==> config.mk <==
export PLATFORM = asap7
export DESIGN_NAME = ad_ser_fifo
export DESIGN_NICKNAME = d
export VERILOG_FILES = /design/src/rtl/ad_ser_fifo.sv
export SDC_FILE = /design/constraint.sdc
export NUM_CORES = 1
export LEC_CHECK = 0
export BUFFER_PORTS_ARGS = -buffer_cell BUFx2_ASAP7_75t_R
export CAP_MARGIN = 20
export CORE_MARGIN = 1
export CORE_UTILIZATION = 60
export CORNER = TC
export DETAILED_ROUTE_END_ITERATION = 7
export PLACE_DENSITY = 0.93
export SLEW_MARGIN = 20
export SYNTH_ARGS = -nofsm -noshare
export SYNTH_HDL_FRONTEND = slang
export SYNTH_SLANG_ARGS = --single-unit
==> constraint.sdc <==
# times in ps, capacitances in fF
create_clock -name clk -period 405 [get_ports clk]
set_input_delay 81 -clock clk [delete_from_list [all_inputs] [get_ports clk]]
set_output_delay 81 -clock clk [all_outputs]
set_load 5 [all_outputs]
==> src/rtl/ad_ser_fifo.sv <==
// ad_ser_fifo: synchronises an AD request/strobe pair, buffers captured words in a
// DEPTH-deep FIFO and streams each word out serially with a programmable gap.
module ad_ser_fifo #(
  parameter int DW        = 8,
  parameter int DEPTH     = 4,
  parameter int MSB_FIRST = 1,
  parameter int GAP       = 2
) (
  input  logic          clk,
  input  logic          rst,
  input  logic [DW-1:0] databus,
  input  logic          use_p_in_bus,
  input  logic          nGet_AD_data,
  output logic          Dbit_out,
  output logic          Dbit_ena,
  output logic          fifo_empty,
  output logic          fifo_full,
  output logic          overflow,
  output logic          orphan,
  output logic [15:0]   word_cnt,
  output logic [1:0]    state_dbg
);
  localparam int AW = $clog2(DEPTH);
  localparam int CW = AW + 1;
  localparam int BW = (DW > 1) ? $clog2(DW) : 1;
  localparam logic [BW-1:0] BIT_LAST = BW'(DW - 1);
  localparam logic [7:0]    GAP_LAST = (GAP > 0) ? 8'(GAP - 1) : 8'd0;
  localparam logic [CW-1:0] CNT_FULL = CW'(DEPTH);

  typedef enum logic [1:0] {IDLE = 2'd0, SHIFT = 2'd1, GAP_ST = 2'd2} state_t;

  logic [2:0]    nget_sync_q, nget_sync_d;
  logic [2:0]    usep_sync_q, usep_sync_d;
  logic          armed_q, armed_d;
  logic [AW-1:0] wr_ptr_q, wr_ptr_d;
  logic [AW-1:0] rd_ptr_q, rd_ptr_d;
  logic [CW-1:0] cnt_q, cnt_d;
  logic          empty_q, empty_d;
  logic          full_q, full_d;
  logic          overflow_q, overflow_d;
  logic          orphan_q, orphan_d;
  state_t        state_q, state_d;
  logic [DW-1:0] shreg_q, shreg_d;
  logic [BW-1:0] bitcnt_q, bitcnt_d;
  logic [7:0]    gapcnt_q, gapcnt_d;
  logic          dout_q, dout_d;
  logic          dena_q, dena_d;
  logic [15:0]   word_cnt_q, word_cnt_d;
  logic [DW-1:0] mem_q [DEPTH];
  logic [DW-1:0] mem_d [DEPTH];

  logic nget_fall, usep_rise, pop, wr_en;

  // Serial output contract: Dbit_out carries a data bit only while Dbit_ena is high;
  // Dbit_ena stays high for exactly DW consecutive clocks per word, with no backpressure.
  always_comb begin
    nget_sync_d = {nget_sync_q[1:0], nGet_AD_data};
    usep_sync_d = {usep_sync_q[1:0], use_p_in_bus};
    nget_fall   = nget_sync_q[2] & ~nget_sync_q[1];
    usep_rise   = ~usep_sync_q[2] & usep_sync_q[1];

    state_d    = state_q;
    shreg_d    = shreg_q;
    bitcnt_d   = bitcnt_q;
    gapcnt_d   = gapcnt_q;
    word_cnt_d = word_cnt_q;
    dout_d     = 1'b0;
    dena_d     = 1'b0;
    pop        = 1'b0;

    case (state_q)
      IDLE: begin
        if (!empty_q) begin
          pop      = 1'b1;
          shreg_d  = mem_q[rd_ptr_q];
          bitcnt_d = '0;
          state_d  = SHIFT;
        end
      end
      SHIFT: begin
        dena_d   = 1'b1;
        dout_d   = (MSB_FIRST != 0) ? shreg_q[DW-1] : shreg_q[0];
        shreg_d  = (MSB_FIRST != 0) ? {shreg_q[DW-2:0], 1'b0} : {1'b0, shreg_q[DW-1:1]};
        bitcnt_d = bitcnt_q + BW'(1);
        if (bitcnt_q == BIT_LAST) begin
          word_cnt_d = word_cnt_q + 16'd1;
          gapcnt_d   = '0;
          state_d    = (GAP > 0) ? GAP_ST : IDLE;
        end
      end
      GAP_ST: begin
        gapcnt_d = gapcnt_q + 8'd1;
        // The last gap clock doubles as the pop cycle so queued words sit exactly GAP clocks apart.
        if (gapcnt_q == GAP_LAST) begin
          if (!empty_q) begin
            pop      = 1'b1;
            shreg_d  = mem_q[rd_ptr_q];
            bitcnt_d = '0;
            state_d  = SHIFT;
          end else begin
            state_d = IDLE;
          end
        end
      end
      default: state_d = IDLE;
    endcase

    armed_d    = armed_q;
    overflow_d = overflow_q;
    orphan_d   = orphan_q;
    wr_en      = 1'b0;
    if (usep_rise) begin
      if (armed_q) begin
        armed_d = 1'b0;
        if (!full_q || pop) wr_en = 1'b1;
        else overflow_d = 1'b1;
      end else begin
        orphan_d = 1'b1;
      end
    end
    if (nget_fall) armed_d = 1'b1;

    mem_d = mem_q;
    if (wr_en) mem_d[wr_ptr_q] = databus;
    wr_ptr_d = wr_ptr_q + (wr_en ? AW'(1) : AW'(0));
    rd_ptr_d = rd_ptr_q + (pop ? AW'(1) : AW'(0));
    cnt_d    = cnt_q + CW'(wr_en) - CW'(pop);
    empty_d  = (cnt_d == '0);
    full_d   = (cnt_d == CNT_FULL);
  end

  always_ff @(posedge clk) begin
    if (rst) begin
      nget_sync_q <= 3'b111;
      usep_sync_q <= 3'b000;
      armed_q     <= 1'b0;
      wr_ptr_q    <= '0;
      rd_ptr_q    <= '0;
      cnt_q       <= '0;
      empty_q     <= 1'b1;
      full_q      <= 1'b0;
      overflow_q  <= 1'b0;
      orphan_q    <= 1'b0;
      state_q     <= IDLE;
      shreg_q     <= '0;
      bitcnt_q    <= '0;
      gapcnt_q    <= '0;
      dout_q      <= 1'b0;
      dena_q      <= 1'b0;
      word_cnt_q  <= '0;
    end else begin
      nget_sync_q <= nget_sync_d;
      usep_sync_q <= usep_sync_d;
      armed_q     <= armed_d;
      wr_ptr_q    <= wr_ptr_d;
      rd_ptr_q    <= rd_ptr_d;
      cnt_q       <= cnt_d;
      empty_q     <= empty_d;
      full_q      <= full_d;
      overflow_q  <= overflow_d;
      orphan_q    <= orphan_d;
      state_q     <= state_d;
      shreg_q     <= shreg_d;
      bitcnt_q    <= bitcnt_d;
      gapcnt_q    <= gapcnt_d;
      dout_q      <= dout_d;
      dena_q      <= dena_d;
      word_cnt_q  <= word_cnt_d;
    end
  end

  // Storage needs no reset: the cleared pointers make stale contents unreachable.
  always_ff @(posedge clk) begin
    mem_q <= mem_d;
  end

  assign Dbit_out   = dout_q;
  assign Dbit_ena   = dena_q;
  assign fifo_empty = empty_q;
  assign fifo_full  = full_q;
  assign overflow   = overflow_q;
  assign orphan     = orphan_q;
  assign word_cnt   = word_cnt_q;
  assign state_dbg  = state_q;
endmodule

==> asap7_excerpts/config.mk <==
# Some lines of asap7/config.mk
# A value set with ?= is a default, which the design's own settings replace.
export DONT_USE_CELLS          = *x1p*_ASAP7* *xp*_ASAP7*
export DONT_USE_CELLS          += SDF* ICG*
export MIN_ROUTING_LAYER       ?= M2
export MIN_CLK_ROUTING_LAYER   ?= M4
export MAX_ROUTING_LAYER       ?= M7
==> asap7_excerpts/tech.lef <==
# Some lines of asap7/lef/asap7_tech_1x_201209.lef
LAYER M1
  TYPE ROUTING ;
  DIRECTION VERTICAL ;
  PITCH 0.036 ;
  WIDTH 0.018 ;
END M1
LAYER M2
  TYPE ROUTING ;
  DIRECTION HORIZONTAL ;
  WIDTH 0.018 ;
  PITCH 0.045 0.036 ;
END M2
LAYER M3
  TYPE ROUTING ;
  DIRECTION VERTICAL ;
  PITCH 0.036 ;
  WIDTH 0.018 ;
END M3
LAYER M4
  TYPE ROUTING ;
  DIRECTION HORIZONTAL ;
  PITCH 0.048 ;
  WIDTH 0.024 ;
END M4
LAYER M5
  TYPE ROUTING ;
  DIRECTION VERTICAL ;
  PITCH 0.048 ;
  WIDTH 0.024 ;
END M5
LAYER M6
  TYPE ROUTING ;
  DIRECTION HORIZONTAL ;
  PITCH 0.064 ;
  WIDTH 0.032 ;
END M6
LAYER M7
  TYPE ROUTING ;
  DIRECTION VERTICAL ;
  PITCH 0.064 ;
  WIDTH 0.032 ;
  TYPE ROUTING ;
  DIRECTION VERTICAL ;
END M7
# Some lines of asap7/lef/asap7sc7p5t_28_R_1x_220121a.lef
SITE asap7sc7p5t
  CLASS CORE ;
  SIZE 0.054 BY 0.270 ;
END asap7sc7p5t
==> asap7_excerpts/setRC.tcl <==
# Some lines of asap7/setRC.tcl
# kohm/um and fF/um, for estimates until the routed wires are extracted.
set_layer_rc -layer M2 -resistance 4.62311E-02 -capacitance 1.84542E-01
set_layer_rc -layer M3 -resistance 3.63251E-02 -capacitance 1.53955E-01
set_layer_rc -layer M4 -resistance 2.03083E-02 -capacitance 1.89434E-01
set_layer_rc -layer M5 -resistance 1.93005E-02 -capacitance 1.71593E-01
set_layer_rc -layer M6 -resistance 1.18619E-02 -capacitance 1.76146E-01
set_layer_rc -layer M7 -resistance 1.25311E-02 -capacitance 1.47030E-01
set_wire_rc -signal -resistance 3.23151E-02 -capacitance 1.73323E-01
set_wire_rc -clock -resistance 5.13971E-02 -capacitance 1.44549E-01
==> asap7_excerpts/cells.lib <==
/* Excerpt of the cell library that the flow read, with its values unchanged. Cells: for some kinds
   of gate, the type with the most total area after synthesis of run 1. It also covers part of the
   worst setup path after layout of run 1. Delay tables are given for some arcs of that path, cut to
   the rows and columns near its slews and loads. Of an arc's conditions, only those that set its
   delay on the path are kept. Further tables are examples, with their first few index points only.
   Units and nominal conditions, the same in each file, are given once. Everything else is left out.
   */
/* asap7/lib/NLDM/asap7sc7p5t_OA_RVT_TT_nldm_211120.lib.gz */
library (asap7sc7p5t_OA_RVT_TT_nldm_211120) {
  delay_model : table_lookup;
  capacitive_load_unit (1,ff);
  leakage_power_unit : "1pW";
  time_unit : "1ps";
  voltage_unit : "1V";
  nom_temperature : 25;
  nom_voltage : 0.7;
  operating_conditions (PVT_0P7V_25C) {
    process : 1;
    temperature : 25;
    voltage : 0.7;
  }
  lu_table_template (delay_template_7x7_x1) {
    variable_1 : input_net_transition;
    variable_2 : total_output_net_capacitance;
  }
  cell (OA21x2_ASAP7_75t_R) {
    area : 0.10206;
    leakage_power () {
      value : 177.822;
    }
    pin (Y) {
      direction : output;
      function : "(A1 * B) + (A2 * B)";
    }
    pin (A1) {
      direction : input;
      capacitance : 0.554684;
    }
    pin (A2) {
      direction : input;
      capacitance : 0.584891;
    }
    pin (B) {
      direction : input;
      capacitance : 0.572654;
    }
  }
  cell (OAI21x1_ASAP7_75t_R) {
    area : 0.11664;
    pin (Y) {
      direction : output;
      function : "(!A1 * !A2) + (!B)";
      timing () {
        related_pin : "A1";
        timing_sense : negative_unate;
        timing_type : combinational;
        cell_fall (delay_template_7x7_x1) {
          index_1 ("20, 40");
          index_2 ("0.72, 1.44, 2.88, 5.76");
          values ( \
            "10.4612, 12.9974, 17.48, 25.8351", \
            "12.9795, 16.0822, 21.3603, 30.4874" \
          );
        }
      }
    }
    pin (A1) {
      direction : input;
      capacitance : 1.1124;
    }
    pin (A2) {
      direction : input;
      capacitance : 0.952497;
    }
    pin (B) {
      direction : input;
      capacitance : 1.25069;
    }
  }
}
/* asap7/lib/NLDM/asap7sc7p5t_SEQ_RVT_TT_nldm_220123.lib */
library (asap7sc7p5t_SEQ_RVT_TT_nldm_220123) {
  lu_table_template (delay_template_7x7) {
    variable_1 : input_net_transition;
    variable_2 : total_output_net_capacitance;
  }
  power_lut_template (passive_power_template_7x1) {
    variable_1 : input_transition_time;
  }
  cell (DFFHQNx1_ASAP7_75t_R) {
    area : 0.2916;
    leakage_power () {
      value : 229.737;
    }
    pin (QN) {
      direction : output;
      function : "IQN";
      timing () {
        related_pin : "CLK";
        timing_sense : non_unate;
        timing_type : rising_edge;
        cell_rise (delay_template_7x7) {
          index_1 ("40, 80");
          index_2 ("2.88, 5.76, 11.52");
          values ( \
            "70.0953, 83.3979, 107.046", \
            "77.5282, 90.8352, 114.478" \
          );
        }
      }
    }
    pin (CLK) {
      direction : input;
      capacitance : 0.474736;
      internal_power () {
        when : "(!D * !QN)";
        fall_power (passive_power_template_7x1) {
          index_1 ("5, 10, 20");
          values ( \
            "0.573837, 0.570405, 0.564506" \
          );
        }
      }
    }
    pin (D) {
      direction : input;
      capacitance : 0.558822;
    }
    ff (IQN,IQNN) {
      clocked_on : "CLK";
      next_state : "!D";
    }
  }
}
/* asap7/lib/NLDM/asap7sc7p5t_SIMPLE_RVT_TT_nldm_211120.lib.gz */
library (asap7sc7p5t_SIMPLE_RVT_TT_nldm_211120) {
  lu_table_template (delay_template_7x7_x1) {
    variable_1 : input_net_transition;
    variable_2 : total_output_net_capacitance;
  }
  cell (AND5x1_ASAP7_75t_R) {
    area : 0.11664;
    pin (Y) {
      direction : output;
      function : "(A * B * C * D * E)";
      timing () {
        related_pin : "E";
        timing_sense : positive_unate;
        timing_type : combinational;
        cell_rise (delay_template_7x7_x1) {
          index_1 ("10, 20");
          index_2 ("5.76, 11.52, 23.04");
          values ( \
            "61.6169, 85.1596, 130.832", \
            "63.2084, 86.7433, 132.407" \
          );
        }
      }
    }
    pin (A) {
      direction : input;
      capacitance : 0.515454;
    }
    pin (B) {
      direction : input;
      capacitance : 0.467662;
    }
    pin (C) {
      direction : input;
      capacitance : 0.466734;
    }
    pin (D) {
      direction : input;
      capacitance : 0.468173;
    }
    pin (E) {
      direction : input;
      capacitance : 0.505024;
    }
  }
  cell (FAx1_ASAP7_75t_R) {
    area : 0.20412;
    pin (CON) {
      direction : output;
      function : "(!A * !B) + (!A * !CI) + (!B * !CI)";
      timing () {
        related_pin : "CI";
        timing_sense : negative_unate;
        timing_type : combinational;
        when : "(!A * B)";
        cell_rise (delay_template_7x7_x1) {
          index_1 ("10, 20, 40");
          index_2 ("0.72, 1.44");
          values ( \
            "20.0723, 25.8776", \
            "23.0903, 28.9828", \
            "29.4827, 35.5839" \
          );
        }
      }
    }
    pin (SN) {
      direction : output;
      function : "(A * B * !CI) + (A * !B * CI) + (!A * B * CI) + (!A * !B * !CI)";
    }
    pin (A) {
      direction : input;
      capacitance : 1.82696;
    }
    pin (B) {
      direction : input;
      capacitance : 1.99671;
    }
    pin (CI) {
      direction : input;
      capacitance : 1.49446;
    }
  }
  cell (NAND2x1_ASAP7_75t_R) {
    area : 0.08748;
    leakage_power () {
      value : 91.2355;
    }
    pin (Y) {
      direction : output;
      function : "(!A) + (!B)";
    }
    pin (A) {
      direction : input;
      capacitance : 0.990183;
    }
    pin (B) {
      direction : input;
      capacitance : 0.990331;
    }
  }
  cell (OR3x1_ASAP7_75t_R) {
    area : 0.08748;
    leakage_power () {
      value : 98.7865;
    }
    pin (Y) {
      direction : output;
      function : "(A) + (B) + (C)";
    }
    pin (A) {
      direction : input;
      capacitance : 0.591509;
    }
    pin (B) {
      direction : input;
      capacitance : 0.553062;
    }
    pin (C) {
      direction : input;
      capacitance : 0.553348;
    }
  }
  cell (XNOR2x2_ASAP7_75t_R) {
    area : 0.16038;
    pin (Y) {
      direction : output;
      function : "(A * B) + (!A * !B)";
      timing () {
        related_pin : "B";
        timing_sense : positive_unate;
        timing_type : combinational;
        when : "A";
        cell_fall (delay_template_7x7_x1) {
          index_1 ("10, 20, 40, 80");
          index_2 ("1.44, 2.88");
          values ( \
            "27.3931, 31.0147", \
            "29.8218, 33.4497", \
            "34.4441, 38.0622", \
            "41.6294, 45.4494" \
          );
        }
      }
      timing () {
        related_pin : "B";
        timing_sense : negative_unate;
        timing_type : combinational;
        when : "!A";
        cell_fall (delay_template_7x7_x1) {
          index_1 ("10, 20, 40, 80, 160");
          index_2 ("1.44, 2.88");
          values ( \
            "35.6131, 39.2336", \
            "38.2382, 41.883", \
            "42.1618, 45.8018", \
            "47.7911, 51.4048", \
            "55.7011, 59.3283" \
          );
        }
      }
    }
    pin (A) {
      direction : input;
      capacitance : 0.972655;
    }
    pin (B) {
      direction : input;
      capacitance : 0.940348;
    }
  }
}
# Yosys cells after proc, flatten, opt, wreduce, memory -nomap -nowiden
# Index checks and enable logic that the tools add are counted.
# op_classes
n_addsub	7
magnitude_cmp	3
n_eq_ne	8
n_mux	30
n_bitwise	9
reduce_logical	15
# ops
cell	n
$mux W8	6
$bwmux W32	1
$pmux W8 S3	1
$add A16 B1 Y16 const B	1
$bmux W8 S2	1
$demux W8 S2	1
$pmux W8 S2	1
$mux W1	11
$pmux W3 S3	1
$add A8 B1 Y8 const B	1
$eq A8 B1 Y1 const B	1
$reduce_and A2 Y1	4
$eq A3 B3 Y1 const B	2
$ge A3 B3 Y1 const B	2
$mux W2	3
$mux W3	2
$ne A2 B2 Y1 const B	3
$not A2 Y3	2
$pmux W2 S3	1
$reduce_and A3 Y1	2
$not A1 Y1	5
$add A2 B1 Y2	2
$reduce_bool A2 Y1	2
$add A3 B1 Y3	1
14 further kinds	15
# word_totals
ff_bits	89
inputBits	12
out_inout_bits	24
elab_cells	93

# Depth between registers and ports, before layout
# Gate-level depths: netlist of run 1.
# logic_depth
ltp_word	10
depth_mapped	11

# Least setup slack after synthesis of run 1
# Ideal clock, no wire load.
# synth_timing
kind	reg2reg
from	register gapcnt_q[6]
to	register empty_q (netlist: fifo_empty)
setup_ps	20.2
t_arrival_ps	359.8
slack_ps	25.0
path_stages_with_launch	12
path_buffers	2
period_less_slack_ps	380.0
cell_sequence	DFFHQNx1 > BUFx2 > AND4x1 > AND5x1 > OA211x2 > BUFx6f > OAI21x1 > FAx1 > XNOR2x2 > XNOR2x2 > AND2x2 > AO31x2
# synth_via
elab_chain_len	10
# synth_lines
item	line_no	source
from (decl)	45	logic [7:0] gapcnt_q, gapcnt_d;
from (signal assigned)	165	gapcnt_q <= gapcnt_d;
$eq A8 B1 Y1 *	94	if (gapcnt_q == GAP_LAST) begin
$mux W1 *	94	
$pmux W1 S2 *	71	case (state_q)
$logic_or A1 B1 Y1	115	if (!full_q || pop) wr_en = 1'b1;
$mux W1	115	
$mux W1	113	if (armed_q) begin
$mux W1	112	if (usep_rise) begin
$add A3 B1 Y3	127	cnt_d = cnt_q + CW'(wr_en) - CW'(pop);
$sub A3 B1 Y3 *	127	
$logic_not A3 Y1 *	128	empty_d = (cnt_d == '0);
to (signal assigned)	158	empty_q <= empty_d;
to (decl)	38	logic empty_q, empty_d;
# Mark *: on every way between the ends. The rest lies on a longest branch, timed or not.
# A chain may end at the register's enable or synchronous reset.

# Final worst setup path of run 1
# layout_timing
from	register gapcnt_q[3]
to	register full_q (netlist: fifo_full)
# layout_via
elab_chain_len	10
# layout_lines
item	line_no	source
$eq A8 B1 Y1 *	94	
$mux W1 *	94	
$pmux W1 S2 *	71	
$logic_or A1 B1 Y1	115	
$mux W1	115	
$mux W1	113	
$mux W1	112	
$add A3 B1 Y3	127	
$sub A3 B1 Y3 *	127	
$eq A3 B3 Y1 *	129	full_d = (cnt_d == CNT_FULL);
to (signal assigned)	159	full_q <= full_d;
to (decl)	39	logic full_q, full_d;
# Marks and branches as above.

# Use of the excerpt's cells after synthesis of run 1
# synth_cells_by_type
cell	n	area_um2
DFFHQNx1	89	25.952
NAND2x1	70	6.124
OA21x2	40	4.082
OR3x1	32	2.799
OAI21x1	16	1.866
XNOR2x2	9	1.443
FAx1	1	0.204
AND5x1	1	0.117
other types (24)	204	17.744
total	462	60.332

# Cell delays on the worst setup path of the routed design of run 1
# Extracted parasitics: loads include the wires, and delays are computed at the effective capacitance, not at the whole load.
# layout_path_start
kind	reg2reg
launch_clock_arrival_ps	68.6
# layout_arcs
cell	pins	edge_in_out	input_wire_delay_ps	input_transition_ps	load_fF	cell_delay_ps	t_out_ps
DFFHQNx1	CLK to QN	rise to rise	0.0	43.5	4.20	76.6	145.2
AND4x1	A to Y	rise to rise	0.6	49.7	0.68	36.8	182.6
AND5x1	E to Y	rise to rise	0.1	14.7	4.55	57.1	239.8
OA211x2	A2 to Y	rise to rise	0.9	50.4	5.19	47.0	287.7
OAI21x1	A1 to Y	rise to fall	0.6	32.7	1.56	15.3	303.6
FAx1	CI to CON	fall to rise	0.0	18.7	1.11	25.9	329.5
XNOR2x2	B to Y	rise to fall	0.1	41.2	1.12	41.5	371.1
XNOR2x2	B to Y	fall to fall	0.1	10.8	1.83	28.5	399.7
NOR2x1	B to Y	fall to rise	0.2	13.6	1.30	13.2	413.0
AND4x1	B to Y	rise to rise	0.1	28.0	0.61	32.4	445.5
# layout_path_end
t_arrival_ps	445.5
required_ps	459.7
slack_ps	14.2

==> results of run 1 <==
==> report_power, final <==
group          internal, mW  switching [mW]  total, mW
combinational         0.100          0.0977      0.198
sequential            0.309          0.0251      0.335
clock                0.0379          0.0880      0.126
==> worst max-delay path, cell delays in order, from the launching register on <==
cell	delay [ps]
DFFHQNx1	77
AND4x1	37
AND5x1	57
OA211x2	47
OAI21x1	15
FAx1	26
XNOR2x2	42
XNOR2x2	28
NOR2x1	13
AND4x1	32
==> cells by family after synthesis <==
kind of cell,share of synthesized area
buffers and inverters,0.0756
flip-flops,0.430
AO/OA/AOI/OAI,0.213
XOR/XNOR,0.0239
AND/OR/NAND/NOR,0.254
adder cells (fa/ha/maj),0.00338
==> final timing paths <==
check,from,to,slack (ps),cells after the start
min reg2reg,nget_sync_q[0]$_SDFF_PP1_,nget_sync_q[1]$_SDFF_PP1_,45,1
min,use_p_in_bus,usep_sync_q[0]$_SDFF_PP0_,25,2
max reg2reg,gapcnt_q[3]$_SDFFE_PP0P_,fifo_full$_SDFF_PP0_,14,9
max,gapcnt_q[3]$_SDFFE_PP0P_,fifo_full$_SDFF_PP0_,14,9
==> sequential cells by signal, summed over array words and instances, names as in the netlist, 2 cells and up <==
name / cells
bitcnt_q: 3
cnt_q: 3
gapcnt_q: 8
mem_q: 32
nget_sync_q: 3
rd_ptr_q: 2
shreg_q: 8
state_dbg: 2
usep_sync_q: 3
word_cnt: 16
wr_ptr_q: 2
==> per-stage QoR <==
stage / util / hold slack, ps / worst slack (ps)
detailed placement: 0.655 / 46.6 / 23.5
CTS: 0.667 / 22.3 / 17.5
global placement: 0.655 / 46.8 / 28.1
global route: 0.667 / 18.7 / 5.96
floorplan: - / 45.7 / 25.0
finish: 0.667 / 25.1 / 14.2
==> layer usage <==
metal	routed length [µm]	GRT usage	share of wire	vias up
M1	-	-	-	1599
M2	366	0.185	0.39	2078
M3	463	0.162	0.49	203
M4	71	0.0193	0.075	43
M5	41	0.0382	0.043	0
M6	0	0	0	0
M7	0	0	0	-
==> final cells by class <==
cell class | count | area [µm²]
tap | 72 | 2.10
multi-input combinational | 291 | 29.8
sequential | 89 | 26.0
inverter | 59 | 2.61
fill | 469 | 32.3
clock inverter | 5 | 0.365
timing repair buffer | 41 | 3.08
clock buffer | 10 | 0.860
==> layout by cell type (no fill, tap or decap), drive strengths merged <==
| cell type | n |
|---|---|
| AND2 | 15 |
| AND3 | 13 |
| AND4 | 3 |
| AND5 | 1 |
| AO21 | 10 |
| AO211 | 4 |
| AO31 | 1 |
| AO32 | 6 |
| AOI21 | 12 |
| AOI211 | 3 |
| BUF | 51 |
| DFFHQN | 89 |
| FA | 1 |
| INV | 64 |
| NAND2 | 70 |
| NOR2 | 17 |
| OA21 | 40 |
| OA211 | 18 |
| OA22 | 1 |
| OAI21 | 16 |
| OR2 | 7 |
| OR3 | 32 |
| OR4 | 3 |
| OR5 | 9 |
| XNOR2 | 9 |
==> metrics.csv, run 1 <==
metric;value;unit
status;finished clean;
gp_congestion;0.546;
clk_latency;69;ps
wl;943;µm
post_dp_cell_area;63.6;µm²
core;97.1;µm²
cap_violations;0;
critPathMaxFanout;6;
synth_area_per_cell;0.131;µm²
setup_viol;0;
routed_via_density;6.92;
die_area;145;µm²
ys_ff_latch;89;
power;658;µW
yosysTopAreaCell;DFFHQNx1;
grt_pass1_vias;3685;
slew-limit-headroom;0.452;
cts_max_level;3;
die_height;12.0;µm
period_needed;391;ps
cts-root-buf;BUFx2;
fin_crit_sh;0.965;
die_x;12.0;µm
powerDensity;10200;nW/µm²
setup_tns;0;ps
dp.cells;552;
grt_pass1_wl;1.61;mm
grt_max_degree;35;
holdBufCountCts;0;
yosysWarningCount;1;
initial_core_util;0.621;
worst_slew_pin_slew;175;ps
cts_tree;done;
synth_cells;462;
pin_count;36;
hold_violations;0;
finClkSkew;6.92;ps
vias;3923;
synth.distinct_cells;32;
cts_made_buffers;9;
hp-class;input pin to flop;
firstDrtPassIters;4;
ctsLongestPathBuffers;2;
drtIter0Drc;102;
port-buffer-count;35;
fmax;2560;MHz
drc_errors;0;
required;460;ps
synth_most_common_cell;DFFHQNx1;
ys_seq_area_frac;0.430;
critical_path_class;flop to flop;
synth_top_cell_area_share;0.430;
drtAntennaViolNets;0;
post_cts_resize_count;0;
final_layout_size_suffix_gt1_frac;0.311;
clock-sinks;89;
postCtsSetupBuffers;0;
row_count;36;
grt_usage;0.0827;
synth.area.top_cells;DFFHQNx1 (43%), NAND2x1 (10%), OA21x2 (6.8%);
drv_slew;0;
finalNetCount;504;
postSynth.asyncResetShare;0;
ir_drop;3.34;mV
crit_path_start_kind;flop;
cp.arrival;446;ps
diodes;0;
grt-ovfl-total;0;
stdcell_count;567;
netlist_top_cells_count;DFFHQNx1 (89), NAND2x1 (70), INVx1 (58);
p_leak;58.6;nW
mappedNetlistNets;475;
dpl.hpwl;662;µm
rsz0062_at_grt;no;
clk_pin_slew;43;ps
syn2layout_area_growth;7.37;%
design_area;64.8;µm²
cp-end-kind;flop;
wire_per_inst;1.66;µm
synth_top_flop_cell;DFFHQNx1;
synth_area;60.3;µm²
Power figures use the tool's default switching activity.
==> run 2, diff against run 1 <==
--- a/config.mk
+++ b/config.mk
@@ -8,10 +8,10 @@
 export BUFFER_PORTS_ARGS = -buffer_cell BUFx2_ASAP7_75t_R
 export CAP_MARGIN = 20
 export CORE_MARGIN = 1
-export CORE_UTILIZATION = 60
+export CORE_UTILIZATION = 54
 export CORNER = TC
 export DETAILED_ROUTE_END_ITERATION = 7
-export PLACE_DENSITY = 0.93
+export PLACE_DENSITY = 0.9
 export SLEW_MARGIN = 20
 export SYNTH_ARGS = -nofsm -noshare
 export SYNTH_HDL_FRONTEND = slang
==> constraint.sdc (replaced) <==
# times in ps, capacitances in fF
create_clock -name clk -period 346 [get_ports clk]
set_input_delay 69.2 -clock clk [delete_from_list [all_inputs] [get_ports clk]]
set_output_delay 69.2 -clock clk [all_outputs]
set_load 5 [all_outputs]
==> metrics.csv, run 2 (synthesis results as in run 1) <==
metric;value;unit;change
fin_crit_sh;0.985;;was 0.965
drtAntennaViolNets;0;;unchanged
vias;3971;;was 3923
nFillCells;541;;was 469
critPathMaxFanout;4;;was 6
final_common_cell;DFFHQNx1;;unchanged
cts-root-buf;BUFx2;;unchanged
core;108;µm²;was 97.1 µm²
hp-class;input pin to flop;;unchanged
critical_path_class;flop to flop;;unchanged
crit_path_start_kind;flop;;unchanged
post_dp_cell_area;65.0;µm²;was 63.6 µm²
cp-startpoint;gapcnt_q[5]$_SDFFE_PP0P_;;was gapcnt_q[3]$_SDFFE_PP0P_
wl_m3;487;µm;was 463 µm
dpl.hpwl;695;µm;was 662 µm
wire_per_inst;1.66;µm;about the same
rrSetupSlack;5;ps;was 14 ps
clk_latency;72;ps;was 69 ps
r2r_end;fifo_full$_SDFF_PP0_;;unchanged
cp-endpoint;fifo_full$_SDFF_PP0_;;unchanged
status;finished clean;;unchanged
die_area;158;µm²;was 145 µm²
drv_slew;0;;unchanged
grt_pass1_wl;1.63;mm;was 1.61 mm
diodes;0;;unchanged
holdWs;10.6;ps;was 25.1 ps
hold_violations;0;;unchanged
cap_violations;0;;unchanged
rsz0062_at_grt;yes;;was no
top_register;mem_q;;unchanged
p_seq_frac;0.459;;was 0.508
port-buffer-count;35;;unchanged
p_comb_frac;0.292;;was 0.300
clkPwrFrac;0.249;;was 0.191
wl;977;µm;was 943 µm
cts_tree;done;;unchanged
grt_max_degree;35;;unchanged
design_area;67.5;µm²;was 64.8 µm²
power.internal;594;µW;was 447 µW
dp.cells;569;;was 552
drtIter0Drc;64;;was 102
finalNetCount;520;;was 504
gp_congestion;0.549;;was 0.546
power_switching;257;µW;was 211 µW
grt-ovfl-total;0;;unchanged
required;403;ps;was 460 ps
swShare;0.302;;was 0.320
cp.arrival;398;ps;was 446 ps
worst_slew_pin_slew;114;ps;was 175 ps
syn2layout_area_growth;11.8;%;was 7.37%
clk_pin_slew;43;ps;about the same
stdcell_count;588;;was 567
m4_length;78;µm;was 71 µm
reg2reg_from;gapcnt_q[5]$_SDFFE_PP0P_;;was gapcnt_q[3]$_SDFFE_PP0P_
wl_m2;379;µm;was 366 µm
cts_max_level;3;;unchanged
period_needed;341;ps;was 391 ps
grt_usage;0.0770;;was 0.0827
pin_count;36;;unchanged
ir_drop;7.36;mV;was 3.34 mV
reg2regPathDepth;9;;unchanged
final_layout_size_suffix_gt1_frac;0.336;;was 0.311
slew-limit-headroom;0.643;;was 0.452
largest_reg_flops;32;;unchanged
powerDensity;12600;nW/µm²;was 10200 nW/µm²
p_leak;63.2;nW;was 58.6 nW
cp-end-kind;flop;;unchanged
die_x;12.6;µm;was 12.0 µm
cts_made_buffers;9;;unchanged
holdBufCountCts;0;;unchanged
row_count;38;;was 36
drc_errors;0;;unchanged
setup_viol;0;;unchanged
fmax;2930;MHz;was 2560 MHz
ctsLongestPathBuffers;2;;unchanged
grt_pass1_vias;3756;;was 3685
routed_via_density;6.75;;was 6.92
finClkSkew;8.14;ps;was 6.92 ps
final_cell_mix;DFFHQNx1 (89), NAND2x1 (70), INVx1 (58);;unchanged
routed.top_layer;M5;;unchanged
die_height;12.6;µm;was 12.0 µm
initial_core_util;0.558;;was 0.621
firstDrtPassIters;4;;unchanged
clock-sinks;89;;unchanged
[run 2: routing by layer]
layer | vias up | track usage
M1 | 1632 | -
M2 | 2099 | 0.166
M3 | 202 | 0.155
M4 | 38 | 0.0266
M5 | 0 | 0.0280
M6 | 0 | 0
M7 | - | 0
[run 2: final cells by class]
type                            count  area [µm²]  share of cell area
Tap cell                           76        2.22              0.0329
Clock inverter                      3       0.292             0.00432
Clock buffer                       13        1.81              0.0268
Multi-Input combinational cell    291        30.0               0.445
Sequential cell                    89        26.0               0.385
Inverter                           59        2.61              0.0387
Timing Repair Buffer               57        4.59              0.0681
[run 2: critical path, stage by stage (launching register included)]
cell and delay, ps:
DFFHQNx1 62, AND4x1 36, AND5x2 39, OA211x2 34, BUFx6f 20, FAx1 19, XNOR2x2 34, XNOR2x2 37
NOR2x1 14, AND4x1 33
[run 2: power groups by stage]
stage               logic [mW]  registers [mW]  clock network (mW)
detailed placement       0.243           0.405                   0
global route             0.260           0.393               0.222
CTS                      0.244           0.391               0.214
floorplan                0.217           0.400                   0
finish                   0.248           0.391               0.212
global placement         0.238           0.405                   0
[run 2: worst min-delay path by stage]
stage | start | endpoint | slack, ps | cells past startpoint
final | use_p_in_bus | usep_sync_q[0]$_SDFF_PP0_ | 11 | 2
after CTS | use_p_in_bus | usep_sync_q[0]$_SDFF_PP0_ | 8 | 2
after detailed placement | nget_sync_q[0]$_SDFF_PP1_ | nget_sync_q[1]$_SDFF_PP1_ | 46 | 1
after global placement | nget_sync_q[0]$_SDFF_PP1_ | nget_sync_q[1]$_SDFF_PP1_ | 47 | 1
after global routing | use_p_in_bus | usep_sync_q[0]$_SDFF_PP0_ | 5 | 2
after floorplan | nget_sync_q[0]$_SDFF_PP1_ | nget_sync_q[1]$_SDFF_PP1_ | 46 | 1
[run 2: per-stage QoR]
stage	utilization	power, mW	setup TNS [ps]	worst slack [ps]
CTS	0.621	0.849	0	0.644
detailed placement	0.602	0.648	0	3.45
global placement	0.602	0.642	0	11.2
floorplan	-	0.618	-33.0	-17.2
finish	0.624	0.851	0	5.14
global route	0.624	0.875	-3.09	-3.09
[run 2: repair_timing]
| item | 4_1_cts | 5_1_grt |
|---|---|---|
| setup buffers | 0 | 3 |
| endpoints found under the setup margin | 0 | 2 |
| resized for setup | 0 | 2 |
==> run 3, diff against run 2 <==
--- a/config.mk
+++ b/config.mk
@@ -5,13 +5,14 @@
 export SDC_FILE = /design/constraint.sdc
 export NUM_CORES = 1
 export LEC_CHECK = 0
+export ABC_AREA = 1
 export BUFFER_PORTS_ARGS = -buffer_cell BUFx2_ASAP7_75t_R
 export CAP_MARGIN = 20
 export CORE_MARGIN = 1
 export CORE_UTILIZATION = 54
 export CORNER = TC
 export DETAILED_ROUTE_END_ITERATION = 7
-export PLACE_DENSITY = 0.9
+export PLACE_DENSITY = 0.89
 export SLEW_MARGIN = 20
 export SYNTH_ARGS = -nofsm -noshare
 export SYNTH_HDL_FRONTEND = slang
==> metrics.csv, run 3 <==
metric;value;unit;change
power.internal;585;µW;was 594 µW
regArea;26.0;µm²;unchanged
ir_drop;6.09;mV;was 7.36 mV
cts-root-buf;BUFx4;;was BUFx2
setup_tns;0;ps;unchanged
hp-class;input pin to flop;;unchanged
critPathTopFamily;compound AO/OA/AOI/OAI gates;;was simple AND/OR/NAND/NOR gates
ys_ff_latch;89;;unchanged
ys_seq_area_frac;0.423;;was 0.430
fin_crit_sh;0.993;;was 0.985
critical_path.max_stage_delay;67;ps;was 62 ps
final_common_cell;INVx1;;was DFFHQNx1
cts_max_level;3;;unchanged
swShare;0.340;;was 0.302
setup_viol;0;;unchanged
initial_core_util;0.548;;was 0.558
row_count;39;;was 38
power;886;µW;was 851 µW
power_switching;302;µW;was 257 µW
holdWs;22.8;ps;was 10.6 ps
grt_pass1_wl;1.57;mm;was 1.63 mm
synth.area.top_cells;DFFHQNx1 (42%), NAND2x1 (7.3%), OAI21x1 (7.0%);;was DFFHQNx1 (43%), NAND2x1 (10%), OA21x2 (6.8%)
clock-sinks;89;;unchanged
largest_reg_flops;32;;unchanged
multi_input_area;29.7;µm²;was 30.0 µm²
top_register;mem_q;;unchanged
port-buffer-count;35;;unchanged
p_leak;60.2;nW;was 63.2 nW
grt_max_degree;32;;was 35
min_from;use_p_in_bus;;unchanged
clk_pin_slew;25;ps;was 43 ps
powerDensity;12900;nW/µm²;was 12600 nW/µm²
dpl.hpwl;662;µm;was 695 µm
synth_area;61.4;µm²;was 60.3 µm²
cp-end-kind;flop;;unchanged
routed_via_density;6.30;;was 6.75
fmax;2910;MHz;was 2930 MHz
final_cell_mix;INVx1 (95), DFFHQNx1 (89), NAND2x1 (48), AO21x1 (48), BUFx2 (39);;was DFFHQNx1 (89), NAND2x1 (70), INVx1 (58)
p_seq_frac;0.440;;was 0.459
syn2layout_area_growth;11.8;%;about the same
cp.arrival;393;ps;was 398 ps
setup_slack;2.49;ps;was 5.14 ps
drv_slew;0;;unchanged
grt_pass1_vias;3730;;was 3756
mappedNetlistNets;494;;was 475
firstDrtPassIters;4;;unchanged
vias;3898;;was 3971
place_ws;3.44;ps;was 3.45 ps
pin_count;36;;unchanged
hold_violations;0;;unchanged
worst-path-buf-inv;5;;was 1
synth.distinct_cells;34;;was 32
reg2reg_from;state_dbg[0]$_SDFFE_PP0P_;;was gapcnt_q[5]$_SDFFE_PP0P_
netlist_top_cells_count;INVx1 (96), DFFHQNx1 (89), NAND2x1 (51);;was DFFHQNx1 (89), NAND2x1 (70), INVx1 (58)
synth_area_per_cell;0.128;µm²;was 0.131 µm²
finalNetCount;549;;was 520
period_needed;344;ps;was 341 ps
drtIter0Drc;77;;was 64
postSynth.asyncResetShare;0;;unchanged
synth_top_cell_area_share;0.423;;was 0.430
required;395;ps;was 403 ps
yosysTopAreaCell;DFFHQNx1;;unchanged
wire_per_inst;1.50;µm;was 1.66 µm
status;finished clean;;unchanged
wl;929;µm;was 977 µm
nFillCells;564;;was 541
clk_latency;63;ps;was 72 ps
drtAntennaViolNets;0;;unchanged
clkPwrFrac;0.191;;was 0.249
path_cells;INVx4 > NOR2x2 > INVx2 > AO21x2 > NAND2x2 > NOR2x2 > INVx2 > AOI21x1 > INVx1 > FAx1 > INVx1 > OAI21x1 > AOI21x1;;was AND4x1 > AND5x2 > OA211x2 > BUFx6f > FAx1 > XNOR2x2 > XNOR2x2 > NOR2x1 > AND4x1
cp-startpoint;state_dbg[0]$_SDFFE_PP0P_;;was gapcnt_q[5]$_SDFFE_PP0P_
critical_path_class;flop to flop;;unchanged
synth_cells;481;;was 462
worst_slew_pin_slew;119;ps;was 114 ps
grt-ovfl-total;0;;unchanged
critPathMaxFanout;4;;unchanged
ctsLongestPathBuffers;2;;unchanged
slew-limit-headroom;0.628;;was 0.643
die_area;160;µm²;was 158 µm²
die_height;12.7;µm;was 12.6 µm
synth_most_common_cell;INVx1;;was DFFHQNx1
final_layout_size_suffix_gt1_frac;0.250;;was 0.336
cts_tree;done;;unchanged
cts_made_buffers;9;;unchanged
finClkSkew;4.24;ps;was 8.14 ps
die_x;12.7;µm;was 12.6 µm
cap_violations;0;;unchanged
holdBufCountCts;0;;unchanged
cpMaxStageDelayCell;DFFHQNx1;;unchanged
synth_top_flop_cell;DFFHQNx1;;unchanged
drc_errors;0;;unchanged
p_comb_frac;0.369;;was 0.292
grt_usage;0.0721;;was 0.0770
gp_congestion;0.515;;was 0.549
yosysWarningCount;1;;unchanged
diodes;0;;unchanged
core;112;µm²;was 108 µm²
crit_path_start_kind;flop;;unchanged
## run 3: changes by cell type in the layout (fill, tap and decap cells not counted), sizes merged, moves of 7 or more
cell   previous run  this run
INV              62       102
AO21             10        49
OR3              32         3
OA21             40        14
OAI21            16        37
OA211            18         2
NOR2             17        31
AND3             13        22
OR5               9         0
XNOR2             9         0
AND2             15         8
## run 3: path summary, 6_finish.rpt
path                                             endpoint  slack, ps  cells past startpoint
worst max-delay path                fifo_empty$_SDFF_PP1_          2                     13
worst min-delay path            usep_sync_q[0]$_SDFF_PP0_         23                      2
worst max register to register      fifo_empty$_SDFF_PP1_          2                     13
worst min register to register  nget_sync_q[1]$_SDFF_PP1_         46                      1
## run 3: per-layer routing
metal | part of all wire | track usage | vias to the layer above | wire, µm
M4 | 0.073 | 0.0187 | 28 | 68
M3 | 0.51 | 0.148 | 156 | 473
M6 | 0 | 0 | 0 | 0
M5 | 0.025 | 0.0243 | 0 | 23
M1 | - | - | 1631 | -
M2 | 0.39 | 0.160 | 2083 | 364
M7 | 0 | 0 | - | 0
## run 3: final cells by class
type / instances / area share
Timing Repair Buffer: 59 / 0.0678
Clock buffer: 14 / 0.0206
Inverter: 100 / 0.0656
Multi-Input combinational cell: 277 / 0.433
Tap cell: 78 / 0.0331
Sequential cell: 89 / 0.378
Clock inverter: 2 / 0.00212
## run 3: kinds of logic (layout without fill, tap and decap cells)
kind of cell,after synthesis,count (layout),share of synthesized area
AND/OR/NAND/NOR,143,143,0.237
AO/OA/AOI/OAI,131,131,0.232
buffers and inverters,115,175,0.0995
flip-flops,89,89,0.423
XOR/XNOR,2,2,0.00522
adder cells (fa/ha/maj),1,1,0.00332
## run 3: repair_timing
action / CTS / global route
gates resized for setup: 0 / 2
pin swaps: 1 / 3
setup buffers: 0 / 7
setup endpoints to repair: 1 / 2
## run 3: stage by stage
step                cell area (µm²)  utilization  cells
finish                         68.6        0.613    619
global route                   68.6        0.613    619
CTS                            67.9        0.606    612
detailed placement             66.4        0.592    596
global placement               66.4        0.592    596
floorplan                      61.7            -    481
## run 3: worst register-to-register path, stage delays in order (launching register included)
cell,delay (ps)
DFFHQNx1,67
INVx4,15
NOR2x2,14
INVx2,10
AO21x2,32
NAND2x2,27
NOR2x2,22
INVx2,12
AOI21x1,12
INVx1,17
FAx1,46
INVx1,22
OAI21x1,19
AOI21x1,14
## run 3: power by group through the flow
stage / logic (mW) / registers (mW) / clock network, mW
after floorplan: 0.267 / 0.402 / 0
after global placement: 0.304 / 0.403 / 0
after detailed placement: 0.309 / 0.404 / 0
after CTS: 0.310 / 0.390 / 0.171
after global routing: 0.342 / 0.392 / 0.180
final: 0.327 / 0.390 / 0.169
